==> src/rtl/fetch_queue.sv <==
// Fetch-to-decode instruction queue: buffers {pc, instr} pairs from the fetch
// stage, back-pressures fetch when full and drops wrong-path entries on flush.
module fetch_queue #(
  parameter int          DEPTH  = 4,
  parameter int          AW     = 2,
  parameter logic [31:0] RST_PC = 32'h3000
) (
  input  logic          clk,
  input  logic          rstn,
  input  logic          if_valid,
  input  logic [31:0]   if_pc,
  input  logic [31:0]   if_instr,
  output logic          fetch_stall,
  input  logic          flush,
  output logic          id_valid,
  input  logic          id_ready,
  output logic [31:0]   id_pc,
  output logic [31:0]   id_instr,
  output logic [AW:0]   count
);

  localparam logic [AW:0]   CNT_ONE  = 1;
  localparam logic [AW:0]   CNT_FULL = DEPTH[AW:0];
  localparam logic [AW-1:0] PTR_ONE  = 1;

  logic [31:0]   mem_pc    [DEPTH];
  logic [31:0]   mem_instr [DEPTH];
  logic [AW-1:0] wr_ptr;
  logic [AW-1:0] rd_ptr;
  logic          full;
  logic          empty;
  logic          push;
  logic          pop;

  // Handshakes: a transfer happens on a cycle where valid and ready are both
  // high at the clock edge. Fetch side: valid=if_valid, ready=~fetch_stall.
  // Decode side: valid=id_valid, ready=id_ready. flush cancels both transfers.
  assign full        = (count == CNT_FULL);
  assign empty       = (count == '0);
  assign fetch_stall = full;
  assign push        = if_valid & ~full & ~flush;
  assign pop         = id_valid & id_ready & ~flush;

  // No bypass: the head is always read from storage, an empty queue shows a NOP.
  assign id_valid = ~empty;
  assign id_pc    = empty ? RST_PC : mem_pc[rd_ptr];
  assign id_instr = empty ? 32'h0  : mem_instr[rd_ptr];

  always_ff @(posedge clk or negedge rstn) begin
    if (!rstn) begin
      wr_ptr <= '0;
      rd_ptr <= '0;
      count  <= '0;
      for (int i = 0; i < DEPTH; i++) begin
        mem_pc[i]    <= '0;
        mem_instr[i] <= '0;
      end
    end else if (flush) begin
      wr_ptr <= '0;
      rd_ptr <= '0;
      count  <= '0;
    end else begin
      if (push) begin
        mem_pc[wr_ptr]    <= if_pc;
        mem_instr[wr_ptr] <= if_instr;
        wr_ptr            <= wr_ptr + PTR_ONE;
      end
      if (pop) begin
        rd_ptr <= rd_ptr + PTR_ONE;
      end
      if (push && !pop) begin
        count <= count + CNT_ONE;
      end else if (pop && !push) begin
        count <= count - CNT_ONE;
      end
    end
  end

  // A wrapped (underflowed) count would also exceed DEPTH.
  a_count_max: assert property (@(posedge clk) disable iff (!rstn) count <= CNT_FULL);
  a_no_underflow: assert property (@(posedge clk) disable iff (!rstn)
                                   (empty |=> count <= CNT_ONE));

endmodule
==> config.mk <==
export PLATFORM = asap7
export DESIGN_NAME = fetch_queue
export DESIGN_NICKNAME = d
export VERILOG_FILES = /design/src/rtl/fetch_queue.sv
export SDC_FILE = /design/constraint.sdc
export NUM_CORES = 1
export LEC_CHECK = 0
export BUFFER_PORTS_ARGS = -buffer_cell BUFx2_ASAP7_75t_R
export CAP_MARGIN = 40
export CORE_MARGIN = 0.5
export CORE_UTILIZATION = 53
export CORNER = TC
export CTS_CLUSTER_SIZE = 20
export DETAILED_ROUTE_END_ITERATION = 8
export GPL_TIMING_DRIVEN = 1
export PLACE_DENSITY_LB_ADDON = 0.3
export SLEW_MARGIN = 20
export SYNTH_ARGS = -nofsm -noshare
export SYNTH_HDL_FRONTEND = slang
export SYNTH_SLANG_ARGS = --single-unit
export TNS_END_PERCENT = 50
==> constraint.sdc <==
# times in ps, capacitances in fF
create_clock -name clk -period 308 [get_ports clk]
set_input_delay 15.4 -clock clk [delete_from_list [all_inputs] [get_ports clk]]
set_output_delay 15.4 -clock clk [all_outputs]
set_load 1 [all_outputs]
==> asap7_excerpts/config.mk <==
# Some lines of asap7/config.mk
# The design's config.mk overrides what is set with ?=.
export DONT_USE_CELLS          = *x1p*_ASAP7* *xp*_ASAP7*
export DONT_USE_CELLS          += SDF* ICG*
export IO_PLACER_H             ?= M4
export IO_PLACER_V             ?= M5
export MIN_ROUTING_LAYER       ?= M2
export MIN_CLK_ROUTING_LAYER   ?= M4
export MAX_ROUTING_LAYER       ?= M7
==> asap7_excerpts/tech.lef <==
# Some lines of asap7/lef/asap7_tech_1x_201209.lef
LAYER M1
  TYPE ROUTING ;
  DIRECTION VERTICAL ;
  PITCH 0.036 ;
  WIDTH 0.018 ;
END M1
LAYER M2
  TYPE ROUTING ;
  DIRECTION HORIZONTAL ;
  WIDTH 0.018 ;
  PITCH 0.045 0.036 ;
END M2
LAYER M3
  TYPE ROUTING ;
  DIRECTION VERTICAL ;
  PITCH 0.036 ;
  WIDTH 0.018 ;
END M3
LAYER M4
  TYPE ROUTING ;
  DIRECTION HORIZONTAL ;
  PITCH 0.048 ;
  WIDTH 0.024 ;
END M4
LAYER M5
  TYPE ROUTING ;
  DIRECTION VERTICAL ;
  PITCH 0.048 ;
  WIDTH 0.024 ;
END M5
LAYER M6
  TYPE ROUTING ;
  DIRECTION HORIZONTAL ;
  PITCH 0.064 ;
  WIDTH 0.032 ;
END M6
LAYER M7
  TYPE ROUTING ;
  DIRECTION VERTICAL ;
  PITCH 0.064 ;
  WIDTH 0.032 ;
  TYPE ROUTING ;
  DIRECTION VERTICAL ;
END M7
# Some lines of asap7/lef/asap7sc7p5t_28_R_1x_220121a.lef
SITE asap7sc7p5t
  CLASS CORE ;
  SIZE 0.054 BY 0.270 ;
END asap7sc7p5t
==> asap7_excerpts/setRC.tcl <==
# Some lines of asap7/setRC.tcl
# kohm/um and fF/um, for estimates until the routed wires are extracted.
set_layer_rc -layer M2 -resistance 4.62311E-02 -capacitance 1.84542E-01
set_layer_rc -layer M3 -resistance 3.63251E-02 -capacitance 1.53955E-01
set_layer_rc -layer M4 -resistance 2.03083E-02 -capacitance 1.89434E-01
set_layer_rc -layer M5 -resistance 1.93005E-02 -capacitance 1.71593E-01
set_layer_rc -layer M6 -resistance 1.18619E-02 -capacitance 1.76146E-01
set_layer_rc -layer M7 -resistance 1.25311E-02 -capacitance 1.47030E-01
set_wire_rc -signal -resistance 3.23151E-02 -capacitance 1.73323E-01
set_wire_rc -clock -resistance 5.13971E-02 -capacitance 1.44549E-01
==> asap7_excerpts/cells.lib <==
/* Parts of the Liberty data used for synthesis and timing (excerpt, values as in the source).
   Cells: for some kinds of gate, the type with the most total area after synthesis of the first
   run. It also covers part of the worst setup path after synthesis of the first run. Some of that
   path's arcs have their delay table, with only the index points near the path's slews and loads.
   Of an arc's conditions, only those that set its delay on the path are kept. Units and nominal
   conditions, the same in each file, are given once. Other cells, attributes and tables are
   omitted. */
/* asap7/lib/NLDM/asap7sc7p5t_OA_RVT_TT_nldm_211120.lib.gz */
library (asap7sc7p5t_OA_RVT_TT_nldm_211120) {
  delay_model : table_lookup;
  capacitive_load_unit (1,ff);
  leakage_power_unit : "1pW";
  time_unit : "1ps";
  voltage_unit : "1V";
  nom_temperature : 25;
  nom_voltage : 0.7;
  operating_conditions (PVT_0P7V_25C) {
    process : 1;
    temperature : 25;
    voltage : 0.7;
  }
  cell (OA211x2_ASAP7_75t_R) {
    area : 0.11664;
    leakage_power () {
      value : 158.446;
    }
    pin (Y) {
      direction : output;
      function : "(A1 * B * C) + (A2 * B * C)";
    }
    pin (A1) {
      direction : input;
      capacitance : 0.488092;
    }
    pin (A2) {
      direction : input;
      capacitance : 0.516908;
    }
    pin (B) {
      direction : input;
      capacitance : 0.393812;
    }
    pin (C) {
      direction : input;
      capacitance : 0.404454;
    }
  }
}
/* asap7/lib/NLDM/asap7sc7p5t_SEQ_RVT_TT_nldm_220123.lib */
library (asap7sc7p5t_SEQ_RVT_TT_nldm_220123) {
  cell (DFFASRHQNx1_ASAP7_75t_R) {
    area : 0.37908;
    leakage_power () {
      value : 288.555;
    }
    pin (QN) {
      direction : output;
      function : "IQN";
    }
    pin (CLK) {
      direction : input;
      capacitance : 0.462899;
    }
    pin (D) {
      direction : input;
      capacitance : 0.561679;
    }
    pin (RESETN) {
      direction : input;
      capacitance : 0.73979;
    }
    pin (SETN) {
      direction : input;
      capacitance : 1.07945;
    }
    ff (IQN,IQNN) {
      clear : "!SETN";
      clocked_on : "CLK";
      next_state : "!D";
      preset : "!RESETN";
    }
  }
}
/* asap7/lib/NLDM/asap7sc7p5t_SIMPLE_RVT_TT_nldm_211120.lib.gz */
library (asap7sc7p5t_SIMPLE_RVT_TT_nldm_211120) {
  lu_table_template (delay_template_7x7_x1) {
    variable_1 : input_net_transition;
    variable_2 : total_output_net_capacitance;
  }
  cell (AND3x1_ASAP7_75t_R) {
    area : 0.08748;
    pin (Y) {
      direction : output;
      function : "(A * B * C)";
      timing () {
        related_pin : "A";
        timing_sense : positive_unate;
        timing_type : combinational;
        cell_rise (delay_template_7x7_x1) {
          index_1 ("20, 40, 80");
          index_2 ("0.72, 1.44");
          values ( \
            "26.0651, 29.7847", \
            "30.938, 34.7693", \
            "37.527, 41.366" \
          );
        }
      }
    }
    pin (A) {
      direction : input;
      capacitance : 0.589755;
    }
    pin (B) {
      direction : input;
      capacitance : 0.553015;
    }
    pin (C) {
      direction : input;
      capacitance : 0.55229;
    }
  }
  cell (FAx1_ASAP7_75t_R) {
    area : 0.20412;
    pin (CON) {
      direction : output;
      function : "(!A * !B) + (!A * !CI) + (!B * !CI)";
      timing () {
        related_pin : "CI";
        timing_sense : negative_unate;
        timing_type : combinational;
        when : "(A * !B)";
        cell_fall (delay_template_7x7_x1) {
          index_1 ("10, 20, 40");
          index_2 ("1.44, 2.88");
          values ( \
            "20.0678, 28.4641", \
            "23.1991, 31.6901", \
            "29.6789, 38.1638" \
          );
        }
      }
    }
    pin (SN) {
      direction : output;
      function : "(A * B * !CI) + (A * !B * CI) + (!A * B * CI) + (!A * !B * !CI)";
    }
    pin (A) {
      direction : input;
      capacitance : 1.82696;
    }
    pin (B) {
      direction : input;
      capacitance : 1.99671;
    }
    pin (CI) {
      direction : input;
      capacitance : 1.49446;
    }
  }
  cell (NAND2x1_ASAP7_75t_R) {
    area : 0.08748;
    pin (Y) {
      direction : output;
      function : "(!A) + (!B)";
      timing () {
        related_pin : "A";
        timing_sense : negative_unate;
        timing_type : combinational;
        cell_rise (delay_template_7x7_x1) {
          index_1 ("40, 80, 160");
          index_2 ("1.44, 2.88, 5.76");
          values ( \
            "25.3203, 32.1452, 43.7216", \
            "34.8475, 43.9521, 58.3469", \
            "48.1528, 60.5689, 80.4883" \
          );
        }
      }
    }
    pin (A) {
      direction : input;
      capacitance : 0.990183;
    }
    pin (B) {
      direction : input;
      capacitance : 0.990331;
    }
  }
  cell (NOR2x1_ASAP7_75t_R) {
    area : 0.08748;
    leakage_power () {
      value : 82.0628;
    }
    pin (Y) {
      direction : output;
      function : "(!A * !B)";
    }
    pin (A) {
      direction : input;
      capacitance : 1.00136;
    }
    pin (B) {
      direction : input;
      capacitance : 1.01718;
    }
  }
  cell (OR3x1_ASAP7_75t_R) {
    area : 0.08748;
    pin (Y) {
      direction : output;
      function : "(A) + (B) + (C)";
      timing () {
        related_pin : "B";
        timing_sense : positive_unate;
        timing_type : combinational;
        cell_rise (delay_template_7x7_x1) {
          index_1 ("10, 20, 40");
          index_2 ("0.72, 1.44, 2.88");
          values ( \
            "15.564, 18.6326, 24.4727", \
            "18.5964, 21.6863, 27.5411", \
            "22.7478, 25.8686, 31.7771" \
          );
        }
      }
    }
    pin (A) {
      direction : input;
      capacitance : 0.591509;
    }
    pin (B) {
      direction : input;
      capacitance : 0.553062;
    }
    pin (C) {
      direction : input;
      capacitance : 0.553348;
    }
  }
}
# ---- After elaboration in Yosys (flattened, before gate mapping)
# Index checks and enable logic that the tools add are counted.
dict set report op_classes {
  magnitude_cmp 3
  add_sub_neg 4
  shifts 0
  n_reduce_logical 10
  n_mul 0
  n_eq_ne 1
  n_bitwise 9
  n_mux 19
  n_div 0
}
# operator count
set op_table {}
lappend op_table {{128-bit bitwise mux} 2}
lappend op_table {{32-bit 2-to-1 mux} 7}
lappend op_table {{32-bit binary-select mux with 2-bit select} 2}
lappend op_table {{32-bit demux with 2-bit select} 1}
lappend op_table {{3-bit 2-to-1 mux} 3}
lappend op_table {{2-bit 2-to-1 mux} 4}
lappend op_table {{3-bit greater-or-equal comparator (second input constant)} 2}
lappend op_table {{2-bit NOT with 3-bit output} 2}
lappend op_table {{2-bit by 1-bit adder with 2-bit output (second input constant)} 2}
lappend op_table {{1-bit AND} 4}
lappend op_table {{2-bit nonzero test} 2}
lappend op_table {{3-bit by 1-bit adder with 3-bit output (second input constant)} 1}
lappend op_table {{3-bit equality test (second input constant)} 1}
lappend op_table {{1-bit logical AND} 3}
lappend op_table {{3-bit logical NOT} 1}
lappend op_table {{3-bit by 1-bit less-than comparator with 1-bit output (second input constant)} 1}
lappend op_table {{1-bit NOT} 3}
lappend op_table {{3-bit nonzero test} 1}
lappend op_table {{3-bit by 1-bit subtractor with 3-bit output (second input constant)} 1}
lappend op_table {{1-bit logical NOT} 2}
lappend op_table {{2-bit AND reduction} 1}
dict set report word_totals {
  ramBits 0
  rom_bits 0
  output_inout_bits 69
  ff_bits 263
  elab_cells 57
  latch_bits 0
  n_memories 0
  inputBits 69
}

# ---- Depth between registers and ports, before layout
# Gate-level depths: netlist of the first run.
dict set report logic_depth {
  word_depth 9
  ltp_mapped 9
  ltp_nobuf 9
}

# ---- Worst setup path before layout of the first run
# Ideal clock, no wire load.
dict set report synth_timing {
  path_kind {register to register}
  start {reg count[1]}
  end {reg count[2]}
  synth_period_minus_slack_ps 298.4
  arrival_time_ps 277.7
  path_slack_ps 9.6
  setup_time_ps 20.6
  n_path_buf 0
  required_ps 287.4
  path_stages_with_launch 9
  cell_sequence {DFFASRHQNx1 AND2x4 AOI211x1 NAND2x1 FAx1 INVx1 AND3x1 OR3x1 AND3x1}
}
dict set report synth_between {
  elab_chain_len 8
  elab_cells_between_ends 18
  cone_classes {add/sub: 2; eq/ne: 1; mux: 3; bitwise: 6; reduce/logical: 6}
}
# element line
set synth_lines {}
lappend synth_lines {{start: declaration} 19} ;# output logic [AW:0] count
lappend synth_lines {{start signal: assignment} 72} ;# count <= count + CNT_ONE;
lappend synth_lines {{start signal: assignment} 74} ;# count <= count - CNT_ONE;
lappend synth_lines {{3-bit logical NOT} 39} ;# assign empty = (count == '0);
lappend synth_lines {{1-bit NOT} 45} ;# assign id_valid = ~empty;
lappend synth_lines {{1-bit AND (2 in a row)} 42} ;# assign pop = id_valid & id_ready & ~flush;
lappend synth_lines {{1-bit logical NOT} 71} ;# if (push && !pop) begin
lappend synth_lines {{1-bit logical AND} 71}
lappend synth_lines {{3-bit 2-to-1 mux} 71}
lappend synth_lines {{3-bit 2-to-1 mux} 58} ;# end else if (flush) begin
# Several ways; a longest one is shown, not always the timed one. The select of a mux whose other input is x is not followed.
# A chain may end at the register's enable or synchronous reset.

# ---- Worst setup path after layout of the first run
dict set report layout_timing {
  start {reg rd_ptr[0]}
  end {out id_instr[27]}
}
dict set report layout_between {
  elab_chain_len 5
}
# element line
set layout_lines {}
lappend layout_lines {{start: declaration} 29} ;# logic [AW-1:0] rd_ptr;
lappend layout_lines {{start signal: assignment} 69} ;# rd_ptr <= rd_ptr + PTR_ONE;
lappend layout_lines {{2-bit NOT with 3-bit output (implied by the code)} 47} ;# assign id_instr = empty ? 32'h0 : mem_instr[rd_ptr];
lappend layout_lines {{32-bit binary-select mux with 2-bit select} 47}
lappend layout_lines {{32-bit 2-to-1 mux (implied by the code) (2 in a row)} 47}
lappend layout_lines {{32-bit 2-to-1 mux} 47}
lappend layout_lines {{end: declaration} 18} ;# output logic [31:0] id_instr,
# Every way passes these cells. The select of a mux whose other input is x is not followed.

# ---- The excerpt's cells in the synthesized netlist of the first run
# lib_cell count total_area_um2
set synth_cells_by_type {}
lappend synth_cells_by_type {DFFASRHQNx1 263 99.698}
lappend synth_cells_by_type {NOR2x1 255 22.307}
lappend synth_cells_by_type {OA211x2 130 15.163}
lappend synth_cells_by_type {NAND2x1 132 11.547}
lappend synth_cells_by_type {OR3x1 7 0.612}
lappend synth_cells_by_type {AND3x1 5 0.437}
lappend synth_cells_by_type {FAx1 1 0.204}
lappend synth_cells_by_type {{other types (21)} 581 52.007}
lappend synth_cells_by_type {total 1374 201.977}

# ---- Cell delays on the worst setup path before layout of the first run
# Ideal clock, no wire load.
dict set report synth_path_start {
  path_kind {register to register}
  launch_clk_at_ps 0.0
}
# lib_cell pins edge_in_out in_slew_ps fanout load_fF arc_delay_ps
set synth_path_arcs {}
lappend synth_path_arcs {DFFASRHQNx1 {CLK to QN} {rise to rise} 0.0 4 3.15 64.6}
lappend synth_path_arcs {AND2x4 {B to Y} {rise to rise} 41.5 3 2.26 27.7}
lappend synth_path_arcs {AOI211x1 {A2 to Y} {rise to fall} 11.2 8 4.86 40.7}
lappend synth_path_arcs {NAND2x1 {A to Y} {fall to rise} 71.2 1 1.49 33.1}
lappend synth_path_arcs {FAx1 {CI to CON} {rise to fall} 34.5 3 1.71 29.5}
lappend synth_path_arcs {INVx1 {A to Y} {fall to rise} 37.9 2 1.13 18.0}
lappend synth_path_arcs {AND3x1 {A to Y} {rise to rise} 20.3 1 0.54 25.2}
lappend synth_path_arcs {OR3x1 {B to Y} {rise to rise} 12.6 1 0.55 15.7}
lappend synth_path_arcs {AND3x1 {C to Y} {rise to rise} 8.7 1 0.56 23.2}
dict set report synth_capture {
  arrival_time_ps 277.7
  required_ps 287.4
  path_slack_ps 9.6
}

==> results of run 1 <==
-- layout make-up --
class / count / area share
Sequential cell: 263 / 0.369
Multi-Input combinational cell: 865 / 0.317
Timing Repair Buffer: 558 / 0.199
Tie cell: 263 / 0.0426
Clock buffer: 57 / 0.0327
Inverter: 140 / 0.0230
Tap cell: 144 / 0.0156
Clock inverter: 1 / 0.000270
-- cells in the final DEF, fill, tap and decap left out, drive strengths merged --
master     instances
AOI211             1
OR3                7
OA211            130
AND3               8
AND2               3
AND4               1
AO21             255
OR2                1
BUF              615
XNOR2              3
OA21              64
INV              141
DFFASRHQN        263
TIEHI            263
OAI21              1
FA                 1
AO211              1
OR4                2
NAND2            132
NOR2             255
-- path summary, 6_finish.rpt --
path | from | endpoint | slack, ps | depth (start not counted)
worst max-delay path | rd_ptr[0] | id_instr[27] | -57 | 6
worst min-delay path | if_instr[19] | mem_instr[115] | 6 | 6
worst max register to register | count[0] | mem_instr[110] | -13 | 9
worst min register to register | mem_pc[13] | mem_pc[13] | 74 | 2
max in group asynchronous | rstn | mem_instr[59] | 165 | 7
min in group asynchronous | rstn | mem_pc[75] | 8 | 6
-- flip-flops by register name, summed over array words and instances (netlist names) --
name and cells:
count 3, mem_instr 128, mem_pc 128, rd_ptr 2, wr_ptr 2
-- what timing repair did --
item                                   CTS  global route
endpoints found under the hold margin  526            43
pin swaps                                8             8
gates cloned                            16            19
setup buffers                            7            14
hold buffers                           305            25
setup endpoints to repair               74           232
-- power by group through the flow --
stage                     clock network [uW]  logic, uW  registers (uW)
after floorplan                            0       1940            2110
after global placement                     0       2290            2150
after detailed placement                   0       2310            2150
after CTS                                904       2590            2140
after global routing                     940       2900            2190
final                                    906       2790            2170
-- per-layer routing --
metal | vias to the layer above | GRT usage | routed length (um)
M5 | 0 | 0.0262 | 131
M4 | 142 | 0.0226 | 707
M1 | 5735 | - | -
M6 | 0 | 0 | 0
M2 | 8591 | 0.304 | 1580
M3 | 1348 | 0.279 | 2600
M7 | - | 0 | 0
-- critical path: cells and delay by family, from the launching register on --
family,cells,cell delay (ps)
buffers and inverters,3,88
DFF,1,63
AOI/OAI and AO/OA,2,51
and+or+nand+nor,1,23
-- kinds of logic after synthesis --
kind of cell / Yosys count
xor gates and xnor gates: 3
buffers and inverters: 245
and+or+nand+nor: 409
AOI/OAI and AO/OA: 452
other: 1
DFF: 263
adders and majority gates: 1
-- metrics by stage --
| stage | area, sq um | util | power, uW | std cells | setup TNS (ps) |
|---|---|---|---|---|---|
| finish | 270 | 0.714 | 5860 | 2291 | -3660 |
| global route | 270 | 0.714 | 6030 | 2291 | -5950 |
| CTS | 258 | 0.682 | 5630 | 2233 | -2760 |
| detailed placement | 220 | 0.582 | 4460 | 1847 | 0 |
| global placement | 220 | 0.582 | 4430 | 1847 | 0 |
| floorplan | 213 | - | 4050 | 1636 | 0 |
==> out/results.ini, run 1 <==
[power_and_ir_drop]
p_leak_uw=0.215
p_clk_frac=0.155
power.switching_uw=1940
combPwrFrac=0.476
p_seq_frac=0.369
p_int_uw=3920
cellPowerDensity_nw_per_um2=21700
ir_drop_v=0.00677
switching_share=0.331

[placement]
pre_cts_ws_ps=5.58
hpwl_um=2320
numPortBuffers=137
place_congestion=0.540

[timing]
fin_hold_ws_ps=5.74
hold_viol=0
grt_setup_unrepaired=yes
tightestPinTransition_ps=150
finalClockSkew_ps=9.04
max_clock_freq_mhz=2740
setup_violations=152
report.final.slew_viol_count=0
finalCriticalPeriod_ps=365
worst_slack_ps=-56.6
final.period_utilization=1.18
maxSlewHeadroom=0.532

[yosys]
ys_warn_count=1
synth_commonest_cells=263 x DFFASRHQNx1, 255 x NOR2x1, 145 x AO21x1, 139 x INVx1, 132 x NAND2x1
synthFlopType=DFFASRHQNx1
synth_fa_ha_area_frac=0.00101
synth_area_sq_um=202
synth_comb_area_leader=compound AO/OA/AOI/OAI gates
synth_async_sr_flop_share=1.00
synth_compound_area_frac=0.228
synth_top_cell_by_area=DFFASRHQNx1
synth-seq-cells=263
synthDistinctLibCells=28
synth_area_leaders=DFFASRHQNx1 49%, NOR2x1 11%, OA211x2 7.5%
seq_area_frac_synth=0.494
synthXorXnorAreaFrac=0.00238
synthCells=1374
synth_top_area_frac=0.494
synth-simple-area-share=0.178
synth_most_common_cell=DFFASRHQNx1
avgSynthCellArea_sq_um=0.147

[routing]
drt_wl_total_um=5010
antenna_left=0
vias_per_cell=6.90
drtIter0Drc=370
first_pass_iters=5
drc=0
routedWlPerCell_um=2.19
num_vias=15800

[floorplanning]
dieWidth_um=20.5
start_util=0.534
rows=72
ios=138
core-area_sq_um=378
die_area_sq_um=421
dieHeight_um=20.5

[cts]
cts-buffers-inserted=31
cts_root_buf=BUFx4
cts.path.max_buffers=3
clk_latency_ps=107
cts_tree=done
clkSinkCount=263
htreeDepth=1
path_clk_slew_ps=17

[critical_path]
path_cells=BUFx10, BUFx24, NAND2x1, OA211x2, OA21x2, BUFx2
critical_path_class=reg -> out
cp_slowest_cell=DFFASRHQNx1
crit_required_ps=293
critPathMaxStageDelay_ps=63
critPathLaunchType=flip-flop
path_max_fanout=18
arrival_ps=349
cp-end-kind=primary output

[cells_and_area]
fin_nets=2192
synthToLayoutAreaGrowth_pct=33.7
drive_above_1_share=0.456
multi_input_area_sq_um=85.6
n_fill_cell=1719
area.sequential_sq_um=99.7
antenna_cells=0

[global_route]
grt_overflow=0
grt_pass1_vias=14200
grt_start_max_net_pins=72
grt_util_all_layers=0.129
grt_pass1_wl_um=7200

[flow_run]
cap_violations=0

[run_status]
status=finished with violations
violations=setup timing

[hold_path]
hold_class=in -> reg

Note: power is estimated with default switching activity, not from simulation.
==> run 2, diff against run 1 <==
--- a/config.mk
+++ b/config.mk
@@ -7,6 +7,7 @@
 export LEC_CHECK = 0
 export BUFFER_PORTS_ARGS = -buffer_cell BUFx2_ASAP7_75t_R
 export CAP_MARGIN = 40
+export CORE_ASPECT_RATIO = 0.5
 export CORE_MARGIN = 0.5
 export CORE_UTILIZATION = 53
 export CORNER = TC
==> out/results.ini, run 2 (synthesized netlist as in run 1, its figures left out) <==
[placement]
pre_cts_ws_ps=-6.90  ; -12.5 ps
hpwl_um=2430  ; +4.9%
place_congestion=0.547  ; +1.4%
numPortBuffers=137  ; unchanged
post-place-cells=1834  ; -0.70%

[global_route]
grt_pass1_wl_um=6990  ; -2.9%
grt_overflow=0  ; unchanged
grt_util_all_layers=0.127  ; -0.00225
grt_start_max_net_pins=117  ; +63%
grt_pass1_vias=14000  ; -2.0%

[cts]
cts_tree=done
cts-buffers-inserted=17  ; -45%
cts.path.max_buffers=3  ; unchanged
cts_root_buf=BUFx8
clkSinkCount=263  ; unchanged
clk_latency_ps=86  ; -21 ps
path_clk_slew_ps=21  ; +4 ps
htreeDepth=1  ; unchanged

[routing]
wl_m2_um=1460  ; -7.4%
drt_wl_total_um=4550  ; -9.2%
drc=0  ; unchanged
vias_per_cell=7.12  ; +3.2%
drtIter0Drc=424  ; +15%
first_pass_iters=4  ; -1
antenna_left=0  ; unchanged
num_vias=15000  ; -5.1%
m3_length_um=2340  ; -10%
m4_wirelength_um=634  ; -10%
routedWlPerCell_um=2.16  ; -1.2%

[floorplanning]
start_util=0.543  ; +0.00880
ios=138  ; unchanged
rows=50  ; -31%
dieHeight_um=14.8  ; -28%
core-area_sq_um=372  ; -1.6%
die_area_sq_um=423  ; +0.57%
dieWidth_um=28.6  ; +39%

[cells_and_area]
antenna_cells=0  ; unchanged
n_fill_cell=1732  ; +0.76%
stdcell_count=2106  ; -8.1%
fin_nets=2051  ; -6.4%
layout_common_cells=320 x BUFx2, 263 x DFFASRHQNx1, 263 x TIEHIx1
drive_above_1_share=0.409  ; -0.0469
layout_commonest_cell=BUFx2
top_regs=mem_instr (128), mem_pc (128), count (3)
synthToLayoutAreaGrowth_pct=25.8

[critical_path]
crit_required_ps=293  ; about the same
cp-end-kind=primary output
reg2reg_depth=7  ; -2
path_cells=BUFx3, BUFx12f, BUFx10, NAND2x1, OA211x2, OA21x2, BUFx2
r2r_slack_ps=-0.3  ; +12 ps
critPathMaxStageDelay_ps=63  ; about the same
critPathLaunchType=flip-flop
path_max_fanout=10  ; -8
arrival_ps=322  ; -27 ps
critical_path_class=reg -> out
cp_slowest_cell=DFFASRHQNx1

[timing]
setup_violations=66  ; -57%
tightestPinTransition_ps=120  ; -29.6 ps
max_clock_freq_mhz=2960  ; +7.9%
finalClockSkew_ps=8.79  ; -0.254 ps
grt_setup_unrepaired=yes
maxSlewHeadroom=0.624  ; +0.0923
final.period_utilization=1.10  ; -0.0870
finalCriticalPeriod_ps=338  ; -26.8 ps
worst_slack_ps=-29.8  ; +26.8 ps
report.final.slew_viol_count=0  ; unchanged
fin_hold_ws_ps=1.07  ; -4.66 ps
hold_viol=0  ; unchanged

[power_and_ir_drop]
cellPowerDensity_nw_per_um2=22300  ; +2.8%
ir_drop_v=0.00806  ; +19%
p_leak_uw=0.192  ; -10%

[run_status]
violations=setup timing
status=finished with violations

[flow_run]
cap_violations=0  ; unchanged

[hold_path]
hold_class=in -> async

[run 2: layout make-up]
type | instances | area, sq um | area share
multi-input combinational | 865 | 85.5 | 0.336
sequential | 263 | 99.7 | 0.393
tap | 126 | 3.67 | 0.0145
clock buffer | 17 | 5.02 | 0.0197
clock inverter | 1 | 0.219 | 0.000861
inverter | 140 | 6.24 | 0.0246
tie | 263 | 11.5 | 0.0453
timing repair buffer | 431 | 42.2 | 0.166
[run 2: path summary, 6_finish.rpt]
path | from | endpoint
setup / recovery | rd_ptr[0] | id_pc[30]
hold / removal | rstn | mem_instr[73]
setup reg to reg | count[0] | mem_pc[53]
hold reg to reg | mem_pc[13] | mem_pc[13]
max in group asynchronous | rstn | mem_pc[39]
min in group clk | flush | rd_ptr[1]
[run 2: where the power goes]
group	internal, uW	leakage, uW	switching, uW
registers	1730	0.0474	432
logic	1670	0.137	1140
clock network	351	0.00821	350
total	3750	0.192	1920
[run 2: through the flow]
step	util	area, sq um	setup TNS (ps)	power [uW]
finish	0.683	254	-1402	5670
global route	0.683	254	-1986	5850
CTS	0.669	249	-1147	5520
detailed placement	0.592	220	-6.90	4480
floorplan	-	213	0	4050
global placement	0.592	220	0	4440
[run 2: what timing repair did]
action | in CTS | in global routing
pin swaps | 30 | 36
endpoints found under the hold margin | 378 | 0
gates cloned | 16 | 8
setup endpoints to repair | 66 | 155
hold buffers | 217 | 0
setup buffers | 8 | 4
[run 2: critical path, delay by kind of cell, from the launching register on]
kind | cells | cell delay [ps]
AOI/OAI and AO/OA | 2 | 60
buffers and inverters | 4 | 99
DFF | 1 | 63
and+or+nand+nor | 1 | 9
[run 2: metal layers]
| metal | vias to the layer above | share of wire | track usage |
|---|---|---|---|
| M1 | 5427 | - | - |
| M4 | 164 | 0.14 | 0.0278 |
| M5 | 0 | 0.027 | 0.0228 |
| M2 | 8240 | 0.32 | 0.295 |
| M3 | 1172 | 0.51 | 0.274 |
| M7 | - | 0 | 0 |
| M6 | 0 | 0 | 0 |
